### src/rtl/lambda_mem_arbiter_pkg.sv
// Shared definitions for the lambda SRAM arbiter: controller states,
// default address width and the fixed read-return latency.
package lambda_mem_arbiter_pkg;

  // INIT runs the zero-fill sweep, SERVE arbitrates node-processor traffic
  typedef enum logic {
    ST_INIT  = 1'b0,
    ST_SERVE = 1'b1
  } arb_state_t;

  localparam int ADDR_W_DEF = 20;

  // Cycles from a read grant to its o_rd_valid pulse
  localparam int RD_LATENCY = 2;

endpackage

### src/rtl/lambda_mem_arbiter_if.sv
// Node-processor side of the lambda SRAM arbiter: clear/busy control,
// writer and reader request/grant channels, read return and error flag.
interface lambda_mem_arbiter_if
  import lambda_mem_arbiter_pkg::*;
#(
  parameter int WIDTH  = 8,
  parameter int ADDR_W = ADDR_W_DEF
);
  logic              i_clear;
  logic              o_busy;
  logic              i_wr_req;
  logic [ADDR_W-1:0] i_wr_addr;
  logic [WIDTH-1:0]  i_wr_data;
  logic              o_wr_gnt;
  logic              i_rd_req;
  logic [ADDR_W-1:0] i_rd_addr;
  logic              o_rd_gnt;
  logic              o_rd_valid;
  logic [WIDTH-1:0]  o_rd_data;
  logic              o_err;

  // Node processors drive requests and observe grants/returns
  modport master (
    output i_clear, i_wr_req, i_wr_addr, i_wr_data, i_rd_req, i_rd_addr,
    input  o_busy, o_wr_gnt, o_rd_gnt, o_rd_valid, o_rd_data, o_err
  );

  // The arbiter consumes requests and produces grants/returns
  modport slave (
    input  i_clear, i_wr_req, i_wr_addr, i_wr_data, i_rd_req, i_rd_addr,
    output o_busy, o_wr_gnt, o_rd_gnt, o_rd_valid, o_rd_data, o_err
  );
endinterface

### src/rtl/lambda_mem_arbiter_rr_arb2.sv
// Two-requester round-robin arbiter (writer vs reader). Grants are
// combinational; the pointer remembers which side was granted last and
// resets to "read last" so the writer wins the first tie.
module rr_arb2 (
  input  logic clk,
  input  logic rst_n,
  input  logic en,
  input  logic wr_req,
  input  logic rd_req,
  output logic wr_gnt,
  output logic rd_gnt
);

  logic last_rd_r;

  // Pick one requester; on a tie favour the side not granted last
  always_comb begin
    wr_gnt = 1'b0;
    rd_gnt = 1'b0;
    if (!en) begin
      wr_gnt = 1'b0;
      rd_gnt = 1'b0;
    end else if (wr_req && rd_req) begin
      wr_gnt = last_rd_r;
      rd_gnt = ~last_rd_r;
    end else begin
      wr_gnt = wr_req;
      rd_gnt = rd_req;
    end
  end

  // Pointer moves only when a grant is actually given
  always_ff @(posedge clk or negedge rst_n) begin
    if (!rst_n) begin
      last_rd_r <= 1'b1;
    end else if (wr_gnt) begin
      last_rd_r <= 1'b0;
    end else if (rd_gnt) begin
      last_rd_r <= 1'b1;
    end else begin
      last_rd_r <= last_rd_r;
    end
  end

endmodule

### src/rtl/lambda_mem_arbiter.sv
// Owner of the single-port lambda SRAM: zero-fills it after reset or on
// i_clear, then shares it between the check-node writer and the
// variable-node reader one access per cycle. SRAM-side outputs are
// registered; read data returns a fixed RD_LATENCY cycles after the grant.
module lambda_mem_arbiter
  import lambda_mem_arbiter_pkg::*;
#(
  parameter int WIDTH      = 8,
  parameter int ROW_NUMBER = 1024,
  parameter int ADDR_W     = ADDR_W_DEF
) (
  input  logic                clk,
  input  logic                rst_n,
  lambda_mem_arbiter_if.slave bus,
  output logic                o_sram_wen,
  output logic [ADDR_W-1:0]   o_sram_waddr,
  output logic [ADDR_W-1:0]   o_sram_raddr,
  output logic [WIDTH-1:0]    o_sram_wdata,
  input  logic [WIDTH-1:0]    i_sram_rdata
);

  localparam logic [ADDR_W:0]   ROW_LIM   = (ADDR_W+1)'(ROW_NUMBER);
  localparam logic [ADDR_W-1:0] LAST_ADDR = ADDR_W'(ROW_NUMBER - 1);

  // The sweep counter is ADDR_W bits wide, so the depth must fit in it
  if (ROW_NUMBER < 1 || longint'(ROW_NUMBER) > (longint'(1) << ADDR_W)) begin : g_row_check
    $error("lambda_mem_arbiter: ROW_NUMBER must be 1..2**ADDR_W");
  end

  arb_state_t        state_r, state_n;
  logic [ADDR_W-1:0] count_r, count_n;
  logic              wen_n;
  logic [ADDR_W-1:0] waddr_n, raddr_n;
  logic [WIDTH-1:0]  wdata_n;
  logic              err_r, err_n;
  logic              arb_en_s, wr_gnt_s, rd_gnt_s;
  logic              wr_oor_s, rd_oor_s;
  logic              rd_issue_s, rd_zero_s;
  logic [RD_LATENCY-1:0] rd_vld_pipe_r, rd_zero_pipe_r;

  assign arb_en_s = (state_r == ST_SERVE) && !bus.i_clear;
  assign wr_oor_s = {1'b0, bus.i_wr_addr} >= ROW_LIM;
  assign rd_oor_s = {1'b0, bus.i_rd_addr} >= ROW_LIM;

  rr_arb2 u_arb (
    .clk    (clk),
    .rst_n  (rst_n),
    .en     (arb_en_s),
    .wr_req (bus.i_wr_req),
    .rd_req (bus.i_rd_req),
    .wr_gnt (wr_gnt_s),
    .rd_gnt (rd_gnt_s)
  );

  assign bus.o_wr_gnt   = wr_gnt_s;
  assign bus.o_rd_gnt   = rd_gnt_s;
  assign bus.o_busy     = (state_r == ST_INIT);
  assign bus.o_err      = err_r;
  assign bus.o_rd_valid = rd_vld_pipe_r[RD_LATENCY-1];

  // Next state and next SRAM command: sweep write in INIT, granted access in SERVE
  always_comb begin
    state_n    = state_r;
    count_n    = count_r;
    wen_n      = 1'b0;
    waddr_n    = o_sram_waddr;
    wdata_n    = o_sram_wdata;
    raddr_n    = o_sram_raddr;
    rd_issue_s = 1'b0;
    rd_zero_s  = 1'b0;
    err_n      = err_r;
    case (state_r)
      ST_INIT: begin
        if (bus.i_clear) begin
          count_n = '0;
        end else begin
          wen_n   = 1'b1;
          waddr_n = count_r;
          wdata_n = '0;
          if (count_r == LAST_ADDR) begin
            state_n = ST_SERVE;
            count_n = '0;
          end else begin
            count_n = count_r + 1'b1;
          end
        end
      end
      ST_SERVE: begin
        if (bus.i_clear) begin
          state_n = ST_INIT;
          count_n = '0;
        end else if (wr_gnt_s) begin
          if (wr_oor_s) begin
            err_n = 1'b1;
          end else begin
            wen_n   = 1'b1;
            waddr_n = bus.i_wr_addr;
            wdata_n = bus.i_wr_data;
          end
        end else if (rd_gnt_s) begin
          rd_issue_s = 1'b1;
          if (rd_oor_s) begin
            rd_zero_s = 1'b1;
            err_n     = 1'b1;
          end else begin
            raddr_n = bus.i_rd_addr;
          end
        end else begin
          wen_n = 1'b0;
        end
      end
      default: begin
        state_n = ST_INIT;
        count_n = '0;
      end
    endcase
  end

  // State, SRAM command registers, sticky error and read-return pipeline
  always_ff @(posedge clk or negedge rst_n) begin
    if (!rst_n) begin
      state_r        <= ST_INIT;
      count_r        <= '0;
      o_sram_wen     <= 1'b0;
      o_sram_waddr   <= '0;
      o_sram_raddr   <= '0;
      o_sram_wdata   <= '0;
      err_r          <= 1'b0;
      rd_vld_pipe_r  <= '0;
      rd_zero_pipe_r <= '0;
    end else begin
      state_r        <= state_n;
      count_r        <= count_n;
      o_sram_wen     <= wen_n;
      o_sram_waddr   <= waddr_n;
      o_sram_raddr   <= raddr_n;
      o_sram_wdata   <= wdata_n;
      err_r          <= err_n;
      rd_vld_pipe_r  <= {rd_vld_pipe_r[RD_LATENCY-2:0], rd_issue_s};
      rd_zero_pipe_r <= {rd_zero_pipe_r[RD_LATENCY-2:0], rd_zero_s};
    end
  end

  // Read data passes the SRAM output through only on a valid, in-range return
  always_comb begin
    bus.o_rd_data = '0;
    if (rd_vld_pipe_r[RD_LATENCY-1] && !rd_zero_pipe_r[RD_LATENCY-1]) begin
      bus.o_rd_data = i_sram_rdata;
    end else begin
      bus.o_rd_data = '0;
    end
  end

endmodule
### src/flat_wrapper.sv
// flat-port wrapper written by rule: the top's interface ports become plain ports
module lambda_mem_arbiter_flat import lambda_mem_arbiter_pkg::*;
#(
  parameter int WIDTH      = 8,
  parameter int ROW_NUMBER = 1024,
  parameter int ADDR_W     = ADDR_W_DEF
)
  (clk, rst_n, o_sram_wen, o_sram_waddr, o_sram_raddr, o_sram_wdata, i_sram_rdata, bus_i_clear, bus_i_wr_req, bus_i_wr_addr, bus_i_wr_data, bus_i_rd_req, bus_i_rd_addr, bus_o_busy, bus_o_wr_gnt, bus_o_rd_gnt, bus_o_rd_valid, bus_o_rd_data, bus_o_err);
  lambda_mem_arbiter_if #(.WIDTH(WIDTH), .ADDR_W(ADDR_W)) bus_i ();
  input  logic clk;
  input  logic rst_n;
  output logic o_sram_wen;
  output logic [ADDR_W-1:0] o_sram_waddr;
  output logic [ADDR_W-1:0] o_sram_raddr;
  output logic [WIDTH-1:0] o_sram_wdata;
  input  logic [WIDTH-1:0] i_sram_rdata;
  input wire logic [$bits(bus_i.i_clear)-1:0] bus_i_clear;
  input wire logic [$bits(bus_i.i_wr_req)-1:0] bus_i_wr_req;
  input wire logic [$bits(bus_i.i_wr_addr)-1:0] bus_i_wr_addr;
  input wire logic [$bits(bus_i.i_wr_data)-1:0] bus_i_wr_data;
  input wire logic [$bits(bus_i.i_rd_req)-1:0] bus_i_rd_req;
  input wire logic [$bits(bus_i.i_rd_addr)-1:0] bus_i_rd_addr;
  output wire logic [$bits(bus_i.o_busy)-1:0] bus_o_busy;
  output wire logic [$bits(bus_i.o_wr_gnt)-1:0] bus_o_wr_gnt;
  output wire logic [$bits(bus_i.o_rd_gnt)-1:0] bus_o_rd_gnt;
  output wire logic [$bits(bus_i.o_rd_valid)-1:0] bus_o_rd_valid;
  output wire logic [$bits(bus_i.o_rd_data)-1:0] bus_o_rd_data;
  output wire logic [$bits(bus_i.o_err)-1:0] bus_o_err;
  assign bus_i.i_clear = bus_i_clear;
  assign bus_i.i_wr_req = bus_i_wr_req;
  assign bus_i.i_wr_addr = bus_i_wr_addr;
  assign bus_i.i_wr_data = bus_i_wr_data;
  assign bus_i.i_rd_req = bus_i_rd_req;
  assign bus_i.i_rd_addr = bus_i_rd_addr;
  assign bus_o_busy = bus_i.o_busy;
  assign bus_o_wr_gnt = bus_i.o_wr_gnt;
  assign bus_o_rd_gnt = bus_i.o_rd_gnt;
  assign bus_o_rd_valid = bus_i.o_rd_valid;
  assign bus_o_rd_data = bus_i.o_rd_data;
  assign bus_o_err = bus_i.o_err;
  lambda_mem_arbiter #(.WIDTH(WIDTH), .ROW_NUMBER(ROW_NUMBER), .ADDR_W(ADDR_W)) u_core (.clk(clk), .rst_n(rst_n), .bus(bus_i), .o_sram_wen(o_sram_wen), .o_sram_waddr(o_sram_waddr), .o_sram_raddr(o_sram_raddr), .o_sram_wdata(o_sram_wdata), .i_sram_rdata(i_sram_rdata));
endmodule
### config.mk
export PLATFORM = ihp-sg13g2
export DESIGN_NAME = lambda_mem_arbiter_flat
export DESIGN_NICKNAME = d
export VERILOG_FILES = /design/src/rtl/lambda_mem_arbiter_pkg.sv /design/src/rtl/lambda_mem_arbiter_if.sv /design/src/rtl/lambda_mem_arbiter_rr_arb2.sv /design/src/rtl/lambda_mem_arbiter.sv /design/src/flat_wrapper.sv
export SDC_FILE = /design/constraint.sdc
export NUM_CORES = 1
export LEC_CHECK = 0
export BUFFER_PORTS_ARGS = -buffer_cell sg13g2_buf_4
export CAP_MARGIN = 20
export CELL_PAD_IN_SITES_DETAIL_PLACEMENT = 1
export CELL_PAD_IN_SITES_GLOBAL_PLACEMENT = 1
export CORE_MARGIN = 25
export CORE_UTILIZATION = 41
export CTS_CLUSTER_DIAMETER = 150
export CTS_CLUSTER_SIZE = 7
export DETAILED_ROUTE_END_ITERATION = 8
export PLACE_DENSITY_LB_ADDON = 0.1
export SETUP_SLACK_MARGIN = 0.5
export SYNTH_ARGS = -nofsm -noshare
export SYNTH_HDL_FRONTEND = slang
export SYNTH_SLANG_ARGS = --single-unit
### constraint.sdc
create_clock -name clk -period 1.4 [get_ports clk]
set_input_delay 0.21 -clock clk [delete_from_list [all_inputs] [get_ports clk]]
set_output_delay 0.21 -clock clk [all_outputs]
set_load 0.02 [all_outputs]
==> flow_metrics.tcl, run 1 <==
set metrics [dict create \
    first_global_vias 3227 \
    start_kind "register" \
    status "finished with violations" \
    avgRoutedWirePerCell_um 32.2 \
    p_int_w 0.00409 \
    drtIter0Drc 150 \
    antennaDiodeCount 0 \
    portBuffers 122 \
    post-route-drc-count 0 \
    clk_latency_ns 0.34 \
    clkTransAtPathRegs_ns 0.04 \
    synth_xor_area_share_pct 2.06 \
    die_y_um 174 \
    synthSimpleGateAreaFrac_pct 16.8 \
    clock_power_share_pct 32.7 \
    ios 123 \
    antenna_found_initial 0 \
    grt_pass1_wl_um 24600 \
    start_util_pct 42.3 \
    cts.htree.levels 4 \
    critical_path_class "reg -> reg" \
    final_nets 576 \
    holdWs_ns 0.0640 \
    synth_top_area_share_pct 58.8 \
    crit_fanout 4 \
    die_x_um 174 \
    p_switching_w 0.000738 \
    setup_tns_ns 0 \
    crit_path_end_kind "register" \
    fin_worst_skew_ns 0.00587 \
    dr_wl_metal3_um 7510 \
    synth_warnings 1 \
    drive_gt1_share_pct 45.1 \
    maxCapViolations 0 \
    synth-compound-area-share_pct 3.35 \
    seq_area_frac_synth_pct 58.8 \
    critical_path_arrival_ns 1.53 \
    overflow 0 \
    drv_fanout 1 \
    vias 2986 \
    syn_avg_cell_area_um2 21.4 \
    cts_max_path_buffers 2 \
    power_leakage_nw 364 \
    grt_max_degree 17 \
    place_hpwl_um 12400 \
    synth_fp_nets 357 \
    cts_tree "built" \
    via_per_inst 5.66 \
    cts_root_buffer "buf_4" \
    ys_types 28 \
    tightest_slew_ns 0.361 \
    die_area_um2 30400 \
    final_antenna_net_count 0 \
    fin_util_pct 66.8 \
    core_area_um2 15000 \
    synth_top_area_cell "dfrbpq_1" \
    slew_violations 0 \
    final_area_um2 10000 \
    rsz0062_at_grt "true" \
    fmax_mhz 761 \
    hold_viol_final 0 \
    muxShareOfSynthArea_pct 15.8 \
    synthToLayoutAreaGrowth_pct 57.9 \
    synth_comb_area_leader "simple AND/OR/NAND/NOR gates" \
    ys_top_cells_by_area "dfrbpq_1 (59%), mux2_1 (16%), nor2b_1 (3.9%), nor2_1 (2.3%), and2_1 (1.9%)" \
    synth_area_um2 6330 \
    setup_viol 0 \
    power_density_nw_per_um2 483 \
    fin_crit_ns 1.31 \
    totalWireLength_um 17000 \
    nWellTaps 0 \
    dr.pass1.iters 6 \
    hp-class "in -> reg" \
    routabilityCongestion 0.610 \
    slew-limit-headroom_pct 85.6 \
    ys_ff_latch 76 \
    metal4_length_um 83 \
    place_area_um2 8320 \
    combPwrFrac_pct 5.7 \
    critical_path_required_ns 1.62 \
    power_frac_seq_pct 61.6 \
    switching_share_pct 15.3 \
    numCtsBuffers 17 \
    netlist_instances 296 \
    violations "fanout limit" \
    num_rows 32 \
    peakVddDrop_v 0.00789 \
    grt_usage_pct 7.39 \
    wl_metal2_um 9420 \
    min_period_over_period_pct 93.8 \
    clock_sinks 76 \
]
[critical path, stage by stage, from the launching register on]
cell and delay (ns):
dfrbpq_2 0.20, nand3b_1 0.14, buf_1 0.10, buf_1 0.06, buf_1 0.07, buf_1 0.07, buf_1 0.06, buf_1 0.06
buf_1 0.06, buf_2 0.07, buf_2 0.08, buf_1 0.06, buf_2 0.07, nand2_2 0.03, o21ai_1 0.04
[routing by layer]
layer,global-route usage [%],vias up,part of all wire [%]
Metal3,11.9,19,44
Metal5,0,-,0
Metal2,18.3,1412,55
Metal4,0,0,0.49
Metal1,-,1555,-
[state kept, by name, summed over array words and instances (netlist names)]
name	count
u_core.count_r	20
u_core.o_sram_raddr	20
u_core.o_sram_waddr	20
u_core.o_sram_wdata	8
u_core.rd_vld_pipe_r	2
u_core.rd_zero_pipe_r	2
u_core.bus.o_err	1
u_core.o_sram_wen	1
u_core.state_r	1
u_core.u_arb.last_rd_r	1
[Yosys cell counts]
cell	number
nor3_1	4
a21o_1	3
nor2_1	20
nor4_1	7
buf_4	4
nand2b_1	1
a21o_2	1
xor2_1	5
a21oi_2	1
buf_1	6
and2_1	13
inv_1	9
buf_8	2
nor2b_1	27
mux2_1	55
o21ai_1	12
or3_1	1
xnor2_1	4
a21oi_1	4
dfrbpq_1	76
and4_1	2
nor3_2	1
nand4_1	7
nand3b_1	3
nand3_1	4
nand2_1	15
or4_1	8
buf_2	1
[area by class of cell]
type | count | area, um^2
clock inverter | 4 | 21.8
sequential | 76 | 3780
timing repair buffer | 213 | 3160
clock buffer | 28 | 472
multi-input combinational | 198 | 2510
fill | 848 | 4980
inverter | 9 | 50.8
[cell usage in the layout, fill, tap and decap left out]
| cell | count |
|---|---|
| nand4_1 | 7 |
| xor2_1 | 5 |
| a21oi_1 | 3 |
| mux2_1 | 55 |
| and2_2 | 1 |
| dfrbpq_1 | 42 |
| a21o_1 | 3 |
| a21oi_2 | 2 |
| nor3_1 | 1 |
| nand3b_1 | 3 |
| buf_8 | 62 |
| a21o_2 | 1 |
| nand2_2 | 2 |
| inv_1 | 12 |
| nor4_1 | 4 |
| buf_1 | 63 |
| dfrbpq_2 | 34 |
| xnor2_1 | 4 |
| or3_1 | 1 |
| nor2b_2 | 9 |
| o21ai_1 | 12 |
| and2_1 | 12 |
| nand2b_1 | 1 |
| buf_4 | 95 |
| nor2_1 | 20 |
| buf_16 | 4 |
| or4_1 | 7 |
| nor4_2 | 3 |
| nor2b_1 | 18 |
| nand2_1 | 13 |
| buf_2 | 17 |
| nand3_1 | 4 |
| and4_2 | 2 |
| inv_2 | 1 |
| or4_2 | 1 |
| nor3_2 | 4 |
[cell families after synthesis]
logic type,Yosys count
AO/OA/AOI/OAI,21
XOR/XNOR,9
buffers and inverters,22
flip-flops,76
multiplexers,55
AND/OR/NAND/NOR,113
[path summary, 6_finish.rpt]
path	startpoint	to	depth (start not counted)	slack [ns]
setup / recovery	u_core.state_r	u_core.u_arb.last_rd_r	14	0.09
hold / removal	bus_i_rd_addr[2]	u_core.o_sram_raddr[2]	2	0.06
setup reg to reg	u_core.state_r	u_core.u_arb.last_rd_r	14	0.09
hold reg to reg	u_core.rd_vld_pipe_r[0]	u_core.rd_vld_pipe_r[1]	0	0.20
max in group asynchronous	rst_n	u_core.o_sram_raddr[10]	3	0.83
min in group asynchronous	rst_n	u_core.o_sram_waddr[12]	1	0.09
[timing repair]
action / in CTS / in global routing
endpoints found under the setup margin: 82 / 115
setup buffers: 40 / 10
gates resized for setup: 54 / 79
hold buffers: 0 / 0
pin swaps: 24 / 11
[power by group through the flow]
| stage | combinational (W) | clock, W | sequential, W |
|---|---|---|---|
| floorplan | 0.0000596 | 0 | 0.00300 |
| detailed placement | 0.000219 | 0 | 0.00300 |
| CTS | 0.000249 | 0.00160 | 0.00297 |
| global placement | 0.000215 | 0 | 0.00300 |
| global route | 0.000296 | 0.00171 | 0.00297 |
| finish | 0.000277 | 0.00158 | 0.00297 |
[stage by stage]
| step | setup WS (ns) | std cells | total power (W) |
|---|---|---|---|
| 2_1_floorplan | 0.270 | 296 | 0.00306 |
| 3_3_place_gp | 0.106 | 446 | 0.00321 |
| 3_5_place_dp | 0.0714 | 446 | 0.00322 |
| 4_1_cts | 0.212 | 518 | 0.00481 |
| 5_1_grt | 0.0111 | 528 | 0.00498 |
| 6_report | 0.0866 | 528 | 0.00483 |
(Power assumes the default switching activity.)
==> run 2: changes to the inputs <==
- clock period: 1.4 -> 1.3 ns (I/O delays scaled with it)
==> flow_metrics.tcl, run 2 (synthesis gave the netlist of run 1 again) <==
set metrics [dict create \
    numCtsBuffers 17 \
    fin_worst_skew_ns 0.00464 \
    worstPathCellList "nand3b_1, a21oi_2, buf_2, and4_1, buf_2, buf_8, mux2_1" \
    overflow 0 \
    hold_viol_final 0 \
    p_int_w 0.00440 \
    hp-class "in -> reg" \
    critical-path-max-stage-delay_ns 0.22 \
    critical_path_arrival_ns 1.47 \
    crit_path_frequent_cell "buf_2" \
    start_util_pct 42.3 \
    setup_tns_ns 0 \
    die_x_um 174 \
    final_nets 624 \
    antennaDiodeCount 0 \
    drv_fanout 1 \
    violations "fanout limit" \
    clock_power_share_pct 33.8 \
    synthToLayoutAreaGrowth_pct 68.3 \
    combPwrFrac_pct 5.6 \
    crit_fanout 7 \
    clk_latency_ns 0.34 \
    grt_max_degree 17 \
    vias 3410 \
    first_global_vias 3471 \
    crit_slowest_cell "dfrbpq_2" \
    ios 123 \
    die_area_um2 30400 \
    critPathCapture "u_core.o_sram_raddr[5]" \
    dp_cells 444 \
    fin_crit_ns 1.25 \
    rsz0062_at_grt "true" \
    place_hpwl_um 12500 \
    crit_path_end_kind "register" \
    stdcell_count 576 \
    reg2regPathDepth 7 \
    critical_path_required_ns 1.52 \
    p_switching_w 0.000890 \
    start_kind "register" \
    cts_max_path_buffers 2 \
    rr_endpoint "u_core.o_sram_raddr[5]" \
    slew_violations 0 \
    cts.htree.levels 4 \
    min_period_over_period_pct 96.1 \
    setup_viol 0 \
    grt_usage_pct 8.11 \
    mostFrequentLayoutCells "buf_1 (114), buf_8 (94), buf_4 (64)" \
    switching_share_pct 16.8 \
    drtIter0Drc 208 \
    cts_tree "built" \
    power_density_nw_per_um2 496 \
    clock_sinks 76 \
    r2r_slack_ns 0.05 \
    cts_root_buffer "buf_4" \
    status "finished with violations" \
    tightest_slew_ns 0.294 \
    clkTransAtPathRegs_ns 0.04 \
    r2r_start "u_core.state_r" \
    maxCapViolations 0 \
    crit_path_start "u_core.state_r" \
    slew-limit-headroom_pct 88.3 \
    worstSetupPathDepth 7 \
    via_per_inst 5.92 \
    peakVddDrop_v 0.00848 \
    die_y_um 174 \
    power_leakage_nw 328 \
    critical_path_class "reg -> reg" \
    final_antenna_net_count 0 \
    portBuffers 122 \
    drive_gt1_share_pct 45.5 \
    grt_pass1_wl_um 27300 \
    power_frac_seq_pct 60.6 \
    top_regs "u_core.count_r x20, u_core.o_sram_raddr x20, u_core.o_sram_waddr x20" \
    critPathTopFamily "simple AND/OR/NAND/NOR gates" \
    fmax_mhz 800 \
    antenna_found_initial 0 \
    dr.pass1.iters 4 \
    num_rows 32 \
    routabilityCongestion 0.605 \
    nWellTaps 0 \
    critPathBufInv 3 \
    totalWireLength_um 21100 \
    post-route-drc-count 0 \
    layout_commonest_cell "buf_1" \
    core_area_um2 15000 \
    avgRoutedWirePerCell_um 36.6 \
]
-- run 2: changes by cell type in the layout (fill, tap and decap cells not counted), moves of 3 or more --
cell	change
buf_4	-31
dfrbpq_1	-25
dfrbpq_2	+25
buf_2	-3
buf_1	+51
buf_8	+32
-- run 2: per-stage QoR --
step | cell area [um^2] | util [%] | hold WS (ns) | worst slack [ns] | total power [W]
finish | 10700 | 71.2 | 0.0502 | 0.0502 | 0.00529
global route | 10700 | 71.2 | 0.0107 | -0.0331 | 0.00542
CTS | 10300 | 68.5 | 0.0404 | 0.140 | 0.00522
detailed placement | 8350 | 55.7 | 0.188 | 0.0446 | 0.00347
global placement | 8350 | 55.7 | 0.185 | 0.0710 | 0.00346
floorplan | 6480 | - | 0.184 | 0.186 | 0.00330
-- run 2: final cells by class --
type	instances	area, um^2
flip-flops and latches	76	3830
multi-input cells	198	2520
inverters	9	54.4
fillers	839	4320
repair buffers	261	3760
clock buffers	28	472
clock inverters	4	21.8
-- run 2: worst min path at each step --
stage	start	end	depth (start not counted)
after floorplan	u_core.rd_vld_pipe_r[0]	u_core.rd_vld_pipe_r[1]	0
after global placement	u_core.rd_vld_pipe_r[0]	u_core.rd_vld_pipe_r[1]	0
after detailed placement	u_core.rd_zero_pipe_r[0]	u_core.rd_zero_pipe_r[1]	0
after CTS	bus_i_wr_data[6]	u_core.o_sram_wdata[6]	2
after global routing	rst_n	u_core.count_r[18]	1
final	bus_i_rd_addr[4]	u_core.o_sram_raddr[4]	2
-- run 2: power groups by stage --
stage | clock (W) | combinational (W) | sequential, W
after CTS | 0.00174 | 0.000278 | 0.00320
final | 0.00179 | 0.000294 | 0.00320
after global placement | 0 | 0.000234 | 0.00323
after floorplan | 0 | 0.0000644 | 0.00324
after detailed placement | 0 | 0.000239 | 0.00323
after global routing | 0.00191 | 0.000313 | 0.00320
-- run 2: repair_timing --
item,4_1_cts,5_1_grt
hold buffers,0,0
setup endpoints to repair,133,135
pin swaps,22,16
gates resized for setup,152,23
setup buffers,64,36
-- run 2: per-layer routing --
metal   wire, um  up-vias  part of all wire (%)  GRT usage [%]
Metal1         -     1640                     -              -
Metal2     12300     1709                    58           21.9
Metal3      8340       61                    40           11.7
Metal4       481        0                   2.3              0
Metal5         0        -                     0              0
==> run 3: changes to the inputs <==
- RECOVER_POWER: not set -> 50
==> flow_metrics.tcl, run 3 (synthesis gave the netlist of run 1 again) <==
set metrics [dict create \
    hold_buffers 0 \
    mostFrequentLayoutCells "buf_1 (119), buf_8 (94), buf_4 (63)" \
    combPwrFrac_pct 5.5 \
    fmax_mhz 799 \
    clock_sinks 76 \
    drv_fanout 1 \
    critical-path-max-stage-delay_ns 0.22 \
    cts.htree.levels 4 \
    die_area_um2 30400 \
    numCtsBuffers 17 \
    dr.pass1.iters 4 \
    grt_use_metal4_pct 0 \
    cts_root_buffer "buf_4" \
    power_frac_seq_pct 60.5 \
    critPathBufInv 3 \
    vias 3400 \
    power_leakage_nw 328 \
    critical_path_class "reg -> reg" \
    place_hpwl_um 12500 \
    first_global_vias 3471 \
    rsz0062_at_grt "true" \
    post-route-drc-count 0 \
    totalWireLength_um 21100 \
    stdcell_count 576 \
    antenna_found_initial 0 \
    slew-limit-headroom_pct 88.5 \
    holdWs_ns 0.0463 \
    grt_usage_pct 8.11 \
    start_kind "register" \
    worstPathCellList "nand3b_1, a21oi_2, buf_2, and4_1, buf_2, buf_8, mux2_1" \
    die_x_um 174 \
    final_nets 624 \
    peakVddDrop_v 0.00848 \
    clkTransAtPathRegs_ns 0.04 \
    final_antenna_net_count 0 \
    place_ws_ns 0.0446 \
    nWellTaps 0 \
    min_period_over_period_pct 96.3 \
    multiInputGateArea_um2 2520 \
    maxCapViolations 0 \
    grt.busiest_layer "Metal2" \
    setup_viol 0 \
    fillerInstances 859 \
    dp_cells 444 \
    crit_slowest_cell "dfrbpq_2" \
    grtUsagemetal2_pct 21.9 \
    fin_crit_ns 1.25 \
    critPathTopFamily "simple AND/OR/NAND/NOR gates" \
    drtIter0Drc 212 \
    p_switching_w 0.000896 \
    clock_power_share_pct 34.0 \
    ios 123 \
    grt_util_metal3_pct 11.7 \
    routabilityCongestion 0.605 \
    switching_share_pct 17.0 \
    via_per_inst 5.90 \
    crit_fanout 7 \
    power_density_nw_per_um2 499 \
    synthToLayoutAreaGrowth_pct 67.3 \
    grt_max_degree 17 \
    avgRoutedWirePerCell_um 36.6 \
    critical_path_arrival_ns 1.48 \
    crit_path_end_kind "register" \
    hp-class "in -> reg" \
    seqCellArea_um2 3780 \
    overflow 0 \
    critical_path_required_ns 1.52 \
    cts_tree "built" \
    status "finished with violations" \
    layout_commonest_cell "buf_1" \
    cts_max_path_buffers 2 \
    power_w 0.00528 \
    violations "fanout limit" \
    num_rows 32 \
    grt_pass1_wl_um 27300 \
    timing.final.ws_setup_ns 0.0482 \
    antennaDiodeCount 0 \
    top_regs "u_core.count_r x20, u_core.o_sram_raddr x20, u_core.o_sram_waddr x20" \
    tightest_slew_ns 0.288 \
    drive_gt1_share_pct 39.9 \
    crit_path_frequent_cell "buf_2" \
    slew_violations 0 \
    p_int_w 0.00439 \
    die_y_um 174 \
    portBuffers 122 \
    core_area_um2 15000 \
    setup_tns_ns 0 \
    clk_latency_ns 0.34 \
    hold_viol_final 0 \
    start_util_pct 42.3 \
    fin_worst_skew_ns 0.00596 \
]
[run 3: changes by cell type in the layout (fill, tap and decap cells not counted)]
cell,before,now
dfrbpq_1,17,44
buf_2,14,10
buf_1,114,119
dfrbpq_2,59,32
buf_4,64,63
[run 3: what timing repair did]
item                       CTS  global route
pin swaps                   22            16
gates resized for setup    152            23
setup buffers               64            36
setup endpoints to repair  133           135
gates cloned                 0             0
[run 3: path summary, 6_finish.rpt]
check                                         from                      end  slack [ns]  depth (start not counted)
setup / recovery                    u_core.state_r   u_core.o_sram_raddr[5]        0.05                          7
hold / removal                    bus_i_rd_addr[4]   u_core.o_sram_raddr[4]        0.05                          2
setup reg to reg                    u_core.state_r   u_core.o_sram_raddr[5]        0.05                          7
hold reg to reg            u_core.rd_vld_pipe_r[0]  u_core.rd_vld_pipe_r[1]        0.20                          0
max in group asynchronous                    rst_n   u_core.o_sram_raddr[0]        0.59                          3
min in group asynchronous                    rst_n       u_core.count_r[18]        0.13                          1
[run 3: cell type report]
cell class,count,share of cell area (%)
clock inverter,4,0.205
multi-input combinational,198,23.8
inverter,9,0.514
clock buffer,28,4.45
timing repair buffer,261,35.4
sequential,76,35.7
[run 3: per-stage QoR]
step | util, % | instance area, um^2
3_3_place_gp | 55.7 | 8350
2_1_floorplan | - | 6480
3_5_place_dp | 55.7 | 8350
5_1_grt | 70.7 | 10600
6_report | 70.7 | 10600
4_1_cts | 68.5 | 10300
[run 3: metal layers]
metal | vias up | part of all wire, % | wire length, um
Metal5 | - | 0 | 0
Metal4 | 0 | 2.2 | 467
Metal3 | 72 | 40 | 8330
Metal2 | 1690 | 58 | 12300
Metal1 | 1638 | - | -
[run 3: power by group through the flow]
| stage | logic [W] | clock network [W] | registers (W) |
|---|---|---|---|
| final | 0.000291 | 0.00179 | 0.00320 |
| after global routing | 0.000311 | 0.00191 | 0.00320 |
| after CTS | 0.000278 | 0.00174 | 0.00320 |
| after detailed placement | 0.000239 | 0 | 0.00323 |
| after global placement | 0.000234 | 0 | 0.00323 |
| after floorplan | 0.0000644 | 0 | 0.00324 |
